[config.mk]
export PLATFORM = ihp-sg13g2
export DESIGN_NAME = fetch_sequencer
export DESIGN_NICKNAME = d
export VERILOG_FILES = /design/src/rtl/fetch_sequencer.sv
export SDC_FILE = /design/constraint.sdc
export NUM_CORES = 1
export LEC_CHECK = 0
export ABC_AREA = 1
export BUFFER_PORTS_ARGS = -buffer_cell sg13g2_buf_2
export CAP_MARGIN = 5
export CORE_MARGIN = 30
export CORE_UTILIZATION = 42
export DETAILED_ROUTE_END_ITERATION = 12
export GPL_TIMING_DRIVEN = 0
export PLACE_DENSITY_LB_ADDON = 0.12
export REMOVE_ABC_BUFFERS = 1
export SLEW_MARGIN = 0
export SYNTH_ARGS = -nofsm -noshare
export SYNTH_HDL_FRONTEND = slang
export SYNTH_SLANG_ARGS = --single-unit
[constraint.sdc]
create_clock -name clk -period 1 [get_ports clk]
set_clock_uncertainty 0.1 [all_clocks]
set_input_delay 0.1 -clock clk [delete_from_list [all_inputs] [get_ports clk]]
set_output_delay 0.1 -clock clk [all_outputs]
set_load 0.01 [all_outputs]
[src/rtl/fetch_sequencer.sv]
// Instruction fetch sequencer: drives PC / address-register / memory strobes,
// captures the instruction word and times the execute phase in T-states.
module fetch_sequencer #(
   parameter int  WIDTH = 16,
   parameter int  MAX_T = 8,
   localparam int TW    = $clog2(MAX_T)
) (
   input  logic             clk,
   input  logic             reset_bar,
   input  logic [WIDTH-1:0] bus,
   input  logic             mem_ready,
   input  logic             exec_done,
   input  logic             jump,
   input  logic             halt,
   output logic             pc_en,
   output logic             pc_inc,
   output logic             pc_load,
   output logic             ar_load,
   output logic             mem_en,
   output logic [WIDTH-1:0] ir,
   output logic             exec,
   output logic [TW-1:0]    tstate,
   output logic             halted
);

   typedef enum logic [1:0] {
      FETCH_ADDR = 2'd0,
      FETCH_DATA = 2'd1,
      EXEC       = 2'd2,
      HALT       = 2'd3
   } state_t;

   localparam logic [TW-1:0] T_ADDR = TW'(0);
   localparam logic [TW-1:0] T_DATA = TW'(1);
   localparam logic [TW-1:0] T_EXEC = TW'(2);
   localparam logic [TW-1:0] T_LAST = TW'(MAX_T - 1);

   state_t           state_q, state_d;
   logic [TW-1:0]    tstate_q, tstate_d;
   logic [WIDTH-1:0] ir_q, ir_d;
   logic             halted_q, halted_d;

   // Strobes are gated by reset_bar so nothing reaches the datapath while reset is held.
   always_comb begin
      pc_en   = 1'b0;
      pc_inc  = 1'b0;
      pc_load = 1'b0;
      ar_load = 1'b0;
      mem_en  = 1'b0;
      exec    = 1'b0;
      if (reset_bar) begin
         case (state_q)
            FETCH_ADDR: begin
               pc_en   = 1'b1;
               ar_load = 1'b1;
            end
            FETCH_DATA: begin
               mem_en = 1'b1;
               pc_inc = mem_ready;
            end
            EXEC: begin
               exec    = 1'b1;
               pc_load = jump;
            end
            default: ;
         endcase
      end
   end

   always_comb begin
      state_d  = state_q;
      tstate_d = tstate_q;
      ir_d     = ir_q;
      halted_d = halted_q;
      case (state_q)
         FETCH_ADDR: begin
            if (halt) begin
               state_d  = HALT;
               tstate_d = T_ADDR;
               halted_d = 1'b1;
            end else begin
               state_d  = FETCH_DATA;
               tstate_d = T_DATA;
            end
         end
         FETCH_DATA: begin
            if (mem_ready) begin
               state_d  = EXEC;
               tstate_d = T_EXEC;
               ir_d     = bus;
            end
         end
         EXEC: begin
            // The last T-state ends the instruction even without exec_done.
            if (exec_done || (tstate_q == T_LAST)) begin
               state_d  = FETCH_ADDR;
               tstate_d = T_ADDR;
            end else begin
               tstate_d = tstate_q + TW'(1);
            end
         end
         HALT: begin
            tstate_d = T_ADDR;
            if (!halt) begin
               state_d  = FETCH_ADDR;
               halted_d = 1'b0;
            end
         end
         default: begin
            state_d  = FETCH_ADDR;
            tstate_d = T_ADDR;
            halted_d = 1'b0;
         end
      endcase
   end

   always_ff @(posedge clk or negedge reset_bar) begin
      if (!reset_bar) begin
         state_q  <= FETCH_ADDR;
         tstate_q <= T_ADDR;
         ir_q     <= '0;
         halted_q <= 1'b0;
      end else begin
         state_q  <= state_d;
         tstate_q <= tstate_d;
         ir_q     <= ir_d;
         halted_q <= halted_d;
      end
   end

   assign ir     = ir_q;
   assign tstate = tstate_q;
   assign halted = halted_q;

endmodule

# Yosys cells after proc, flatten, opt, wreduce, memory -nomap -nowiden
# Cells that the tools add are included.
# word_totals
elab_cells,41
inputBits,22
register_bits,22
# classes
add_sub_neg,1
eq_ne,8
reduce_logical,6
n_mux,22
# ops
operator,n
1-bit 2-to-1 mux,13
3-bit case mux with 4 select lines,1
2-bit 2-to-1 mux,4
2-bit inequality test (second input constant),4
2-bit case mux with 4 select lines,1
3-bit 2-to-1 mux,2
3-bit AND reduction,2
2-bit equality test (second input constant),2
3-bit by 1-bit adder with 3-bit output (second input constant),1
3-bit equality test (second input constant),1
2-bit by 1-bit equality test with 1-bit output (second input constant),1
2-bit zero test,1
1-bit case mux with 2 select lines,1
2-bit AND reduction,1
2-bit nonzero test,1
1-bit logical OR,1

# Longest topological paths before layout
# Gate-level depths: netlist of run 1.
# depth
word_depth,4
depth_mapped,6
ltp_nobuf,6

# Worst setup path before layout of run 1
# OpenSTA, ideal clock, no wires.
# synth_path
path_kind,flip-flop to flip-flop
startpoint,reg state_q[0]
endpoint,"reg ir_q[10], in the netlist ir[10]"
synth_period_minus_slack_ns,0.926
t_arrival_ns,0.708
required_time_ns,0.782
setup_ns,0.118
stages_incl_launch_ff,6
path_slack_ns,0.074
cell_sequence,dfrbpq_1 inv_4 nor2_2 nand2_2 buf_8 mux2_1
# synth_via
elab_chain_cells,2
# synth_lines
item,line,text
start: declaration,38,"state_t state_q, state_d;"
start signal: assignment,124,state_q <= state_d;
2-bit by 1-bit equality test with 1-bit output,75,case (state_q)
2-bit AND reduction (no line),-,
end signal: assignment,126,ir_q <= ir_d;
end: declaration,40,"logic [WIDTH-1:0] ir_q, ir_d;"
# No other way between the ends.
# A chain may end at the register's enable or synchronous reset.

# Final worst setup path of run 1
# layout_path
startpoint,reg state_q[1]
endpoint,out pc_inc
# layout_via
elab_chain_cells,3
# layout_lines
item,line,text
2-bit by 1-bit equality test with 1-bit output,52,case (state_q)
1-bit 2-to-1 mux,52,
1-bit 2-to-1 mux,51,if (reset_bar) begin
end: declaration,16,"output logic pc_inc,"
# No other way between the ends.

==> summary.txt, run 1 <==
Status
  • Outcome: finished with violations
  • Failing checks: setup timing

Timing
  • Max-fanout violation count: 0
  • Final setup violation count: 2
  • Crit share post-route: 101%
  • Max-slew headroom: 91.1%
  • RSZ-0062 raised after global routing: yes
  • Final Critical Period: 1.01 ns
  • Peak Freq: 990 MHz
  • Worst Slack Setup Final: -0.00965 ns
  • Worst Tran Pin Value: 0.222 ns
  • Hold Slack: 0.0201 ns
  • Slew Limit Fails: 0
  • Fin. Hold Viols: 0

Setup path
  • Worst reg2reg path depth: 5
  • Most Frequent Cell on Critical Path: nor2_2
  • Worst Setup Path Type: flip-flop to primary output
  • CP peak stage delay: 0.23 ns
  • Crit-path cells: nor2_2 -> nand2_2 -> buf_8 -> nor2_2 -> buf_2
  • Top Family by Delay on Critical Path: flip-flops
  • Worst path depth: 5
  • WP buf/inv: 2
  • Critical Path Sink: pc_inc
  • WP data required: 0.80 ns
  • CP Capture Type: primary output
  • Crit path max fanout: 4
  • Slowest-stage cell, CP: dfrbpq_2
  • Crit path launch type: flip-flop
  • R2R Setup Slk: 0.02 ns
  • CP Data Arrival Time: 0.81 ns
  • Crit. Startpoint: state_q[1]
  • RR Endpoint: ir[1]
  • Reg2Reg Launch Point: state_q[1]

Min path
  • Hold Path Class: primary input to flip-flop

Drt
  • Drt total wl: 4360 µm
  • Wire per inst: 26.3 µm
  • DRC: 0
  • ANT nets after route: 0
  • Drt pass-1 iters: 3
  • Initial DRC count: 25
  • Via count: 833
  • Via density: 5.02

Floorplanning
  • Die Ht: 124 µm
  • Die width: 124 µm
  • # IOs: 48
  • Die area: 15,400 µm²
  • Num tapcells: 0
  • Rows: 16
  • Initial Util: 44.9%
  • Placeable Area: 3830 µm²

Synth
  • Fraction of synthesized area in multiplexers: 16.9%
  • Commonest cells post-synth: 22 x dfrbpq_1, 16 x mux2_1, 10 x nand2_1
  • Post-synthesis compound-gate area fraction: 3.26%
  • YS warnings: 1
  • Count of different cell masters after synthesis: 18
  • Synth Cell Area: 1720 µm²
  • Sequential share of the synthesized area: 62.6%
  • Post-synthesis xor/xnor area fraction: 0.843%
  • Largest family of logic cells by synthesized area: multiplexers
  • Syn avg cell area: 21.8 µm²
  • Yosys top cell area share: 62.6%
  • Largest cells by area after synthesis: dfrbpq_1 63%, mux2_1 17%, nand2_1 4.2%
  • Post-synthesis simple-gate area fraction: 12.4%
  • Syn Inst Count: 79
  • Yosys reg bits: 22
  • Synth Flop Type: dfrbpq_1
  • Count leader, synth: dfrbpq_1
  • Area leader, netlist: dfrbpq_1

Flow run
  • Max Cap Viol: 0

Layout
  • Layout Cells excl Fill: 166
  • Final core utilization: 69.2%
  • Nets: 188
  • Share of cells above drive strength 1: 42.8%
  • Antenna Diode Count: 0
  • Area delta synth->final: 54.1%

Placement
  • Placed cells: 130
  • Place WS: -0.178 ns
  • I/O Buffers: 47
  • GP Congestion: 0.551
  • DP Wirelength: 3290 µm

Clock tree
  • Clock sinks: 22
  • Clock buffer depth: 2
  • CTS buffer count: 5
  • Clock root cell: buf_2
  • Clock Latency Late Sink: 0.20 ns
  • CTS tree: built
  • Clock-pin slew on the worst setup and hold paths: 0.07 ns
  • CTS H-tree lvls: 2

Global routing
  • Largest net degree at the start of global routing: 9
  • Number of global-route vias before repair: 907
  • Antenna violations before repair: 0
  • Global-route wire length before repair: 6340 µm
  • Total GRT Usage: 3.85%
  • Global route total overflow: 0

Power
  • Pwr Total: 3.46 mW
  • Power Density: 1300 nW/µm²
  • P_leak: 99.8 nW
  • Worst vdd rail ir drop: 0.0128 V
-- worst min-delay path by stage --
stage	from	end	depth (start not counted)
2_1_floorplan	reset_bar	halted	0
3_3_place_gp	bus[10]	ir[10]	2
5_1_grt	halt	halted	3
3_5_place_dp	bus[10]	ir[10]	2
4_1_cts	bus[4]	ir[4]	2
6_report	halt	halted	3
-- placed cells by master (no fill, tap or decap) --
cell / instances
dfrbpq_1: 20
buf_1: 12
inv_4: 1
nand2b_1: 1
inv_2: 1
dlygate4sd3_1: 16
and2_1: 1
nor2_2: 3
nor2_1: 2
inv_1: 6
buf_8: 2
nand3_1: 4
dfrbpq_2: 2
nand2_1: 9
a22oi_1: 1
o21ai_1: 1
nor3_1: 1
nand2_2: 2
a21oi_1: 4
buf_2: 57
nor3_2: 3
mux2_1: 16
xor2_1: 1
-- stage by stage --
stage | area [µm²] | TNS (ns)
floorplan | 1690 | 0
global placement | 2120 | -1.01
detailed placement | 2160 | -0.636
CTS | 2590 | -0.0667
global route | 2650 | -0.748
finish | 2650 | -0.0155
-- worst register-to-register path: cells and delay by family, from the launching register on --
family	cells	stage delay, ns
multiplexers	1	0.15
AND/OR/NAND/NOR	2	0.16
buffers and inverters	2	0.21
flip-flops	1	0.23
-- area by class of cell --
cell class                 count  area, µm²
clock buffer                   5       45.4
clock inverter                 2       10.9
fill                         165       1180
inverter                       6       39.9
multi-input combinational     49        608
sequential                    22       1080
timing repair buffer          82        867
-- power breakdown --
part           switching [mW]  internal (mW)
combinational           0.545          0.695
clock                   0.187          0.106
sequential              0.161           1.77
-- cells by family (layout without fill, tap and decap cells) --
family	after synthesis	after routing
muxes	16	16
buffers and inverters	8	95
AOI/OAI and AO/OA	6	6
xor gates and xnor gates	1	1
and+or+nand+nor	26	26
DFF	22	22
-- state kept, by name, summed over array words and instances (netlist names) --
register and cells:
state_q 2, ir 16, tstate 3, halted 1
-- what timing repair did --
action	CTS	global route
hold endpoints to repair	13	3
pin swaps	3	3
setup endpoints to repair	23	24
gates resized for setup	14	6
setup buffers	14	3
hold buffers	13	3
-- layer usage --
| layer | vias to the layer above | wire length [µm] | global-route usage [%] |
|---|---|---|---|
| Metal3 | 2 | 1890 | 6.21 |
| Metal4 | 0 | 5 | 0 |
| Metal5 | - | 0 | 0 |
| Metal1 | 460 | - | - |
| Metal2 | 371 | 2460 | 9.57 |
Note: power is estimated with default switching activity, not from simulation.
==> inputs of run 2 (changes only) <==
CTS_BUF_LIST = sg13g2_buf_16   (was unset)
==> summary.txt, run 2 (synthesis gave the netlist of run 1 again) <==
Status
  • Outcome: finished, final reports clean

Setup path
  • Top Family by Delay on Critical Path: buffers and inverters
  • WP buf/inv: 3 (+1)
  • Crit. Startpoint: state_q[0]
  • CP Capture Type: primary output
  • Crit path launch type: flip-flop
  • Crit path max fanout: 6 (+2)
  • Worst Setup Path Type: flip-flop to primary output
  • WP data required: 0.80 ns (about the same)
  • CP Data Arrival Time: 0.77 ns (-0.04 ns)
  • Crit-path cells: inv_4 -> nor2_2 -> nand2_2 -> buf_8 -> nor2_1 -> buf_2
  • Reg2Reg Launch Point: state_q[0]
  • CP peak stage delay: 0.19 ns (-0.04 ns)
  • Slowest-stage cell, CP: dfrbpq_2

Drt
  • Initial DRC count: 45 (+80%)
  • ANT nets after route: 0 (unchanged)
  • Via count: 745 (-11%)
  • Via density: 5.21 (+3.8%)
  • Drt total wl: 4080 µm (-6.4%)
  • Drt pass-1 iters: 3 (unchanged)
  • DRC: 0 (unchanged)
  • Wire per inst: 28.5 µm (+8.7%)

Floorplanning
  • Initial Util: 44.9% (unchanged)
  • Rows: 16 (unchanged)
  • # IOs: 48 (unchanged)
  • Die Ht: 124 µm (unchanged)
  • Num tapcells: 0 (unchanged)
  • Placeable Area: 3830 µm² (unchanged)
  • Die width: 124 µm (unchanged)
  • Die area: 15,400 µm² (unchanged)

Power
  • P_leak: 108 nW (+8.3%)
  • Power Density: 1620 nW/µm² (+25%)
  • Worst vdd rail ir drop: 0.0110 V (-14%)

Layout
  • Antenna Diode Count: 0 (unchanged)
  • Fin area: 2500 µm² (-5.6%)
  • Share of cells above drive strength 1: 46.2% (+3.4 points)
  • Number of flip-flops in the largest register: 16 (unchanged)
  • Final core utilization: 65.3% (-3.9 points)
  • Nets: 165 (-12%)
  • Layout Cells excl Fill: 143 (-14%)
  • Most common cell after layout, fill and taps aside: buf_2
  • Fillers: 175 (+6.1%)
  • Area delta synth->final: 45.4%
  • Commonest cells after routing, fill and taps aside: 50 x buf_2, 20 x dfrbpq_1, 16 x mux2_1, 9 x nand2_1, 7 x buf_1

Clock tree
  • CTS tree: built
  • Clock-pin slew on the worst setup and hold paths: 0.02 ns (-0.05 ns)
  • CTS H-tree lvls: 2 (unchanged)
  • Clock buffer depth: 2 (unchanged)
  • CTS buffer count: 5 (unchanged)
  • Clock sinks: 22 (unchanged)
  • Clock root cell: buf_16
  • Clock Latency Late Sink: 0.13 ns (-0.07 ns)

Timing
  • Fin. Hold Viols: 0 (unchanged)
  • Hold Slack: 0.0575 ns (+0.0375 ns)
  • Final Critical Period: 0.968 ns (-0.0421 ns)
  • RSZ-0062 raised after global routing: yes
  • Crit share post-route: 96.8% (-4.2 points)
  • Peak Freq: 1030 MHz (+4.4%)
  • Final setup violation count: 0 (-2)
  • Worst Tran Pin Value: 0.241 ns (+0.0190 ns)
  • Max-fanout violation count: 0 (unchanged)
  • Max-slew headroom: 90.4% (-0.76 points)
  • Setup TNS: 0 ns (+0.0155 ns)
  • Slew Limit Fails: 0 (unchanged)

Global routing
  • Total GRT Usage: 3.62% (-0.24 points)
  • Number of global-route vias before repair: 783 (-14%)
  • Antenna violations before repair: 0 (unchanged)
  • Global route total overflow: 0 (unchanged)
  • Global-route wire length before repair: 5750 µm (-9.4%)
  • Largest net degree at the start of global routing: 9 (unchanged)

Min path
  • Hold Path Class: primary input to flip-flop
  • Min-delay src: bus[15]

Placement
  • I/O Buffers: 47 (unchanged)
  • Placement Cell Area: 2160 µm² (unchanged)
  • DP Wirelength: 3290 µm (unchanged)
  • GP Congestion: 0.551 (unchanged)
  • Placed cells: 130 (unchanged)

Flow run
  • Max Cap Viol: 0 (unchanged)
-- run 2: cell types whose count changed in the layout (fill, tap and decap cells not counted), sizes merged --
cell / before / now
buf: 71 / 64
dlygate4sd3: 16 / 0
-- run 2: metrics by stage --
step,power [mW],worst slack [ns]
after floorplan,2.48,0.0590
after global placement,2.96,-0.0722
after detailed placement,2.99,-0.178
after CTS,4.09,0.00313
after global routing,4.26,-0.0189
final,4.07,0.0324
-- run 2: worst register-to-register path, stage by stage (launching register included) --
cell and delay (ns):
dfrbpq_2 0.19, inv_4 0.04, nor2_2 0.07, nand2_2 0.08, buf_8 0.10, buf_2 0.10, mux2_1 0.14
-- run 2: worst paths after layout --
kind / endpoint / slack (ns) / depth (start not counted)
setup / recovery: pc_inc / 0.03 / 6
hold / removal: ir[15] / 0.06 / 2
setup reg to reg: ir[1] / 0.07 / 6
hold reg to reg: tstate[2] / 0.21 / 2
max in group asynchronous: ir[10] / 0.34 / 3
min in group asynchronous: tstate[2] / 0.17 / 2
-- run 2: final cells by class --
class	count	area (µm²)	area share [%]
clock inverters	2	10.9	0.435
multi-input cells	49	593	23.7
repair buffers	59	552	22.0
clock buffers	5	227	9.06
inverters	6	39.9	1.59
flip-flops and latches	22	1080	43.2
-- run 2: report_power, final --
group	switching [mW]	total, mW	internal [mW]
Combinational	0.502	1.11	0.607
Sequential	0.169	1.95	1.78
Clock	0.274	1.01	0.733
Total	0.944	4.07	3.12
-- run 2: routing by layer --
metal	GRT usage (%)	vias up	wire (µm)
Metal1	-	416	-
Metal2	9.22	327	2300
Metal3	5.64	2	1780
Metal4	0	0	2
Metal5	0	-	0
-- run 2: what timing repair did --
item                                   in CTS  in global routing
setup buffers                               4                  3
resized for setup                           9                  6
cloned                                      0                  0
endpoints found under the hold margin       0                  0
hold buffers                                0                  0
pin swaps                                   1                  2
setup endpoints to repair                  22                 13
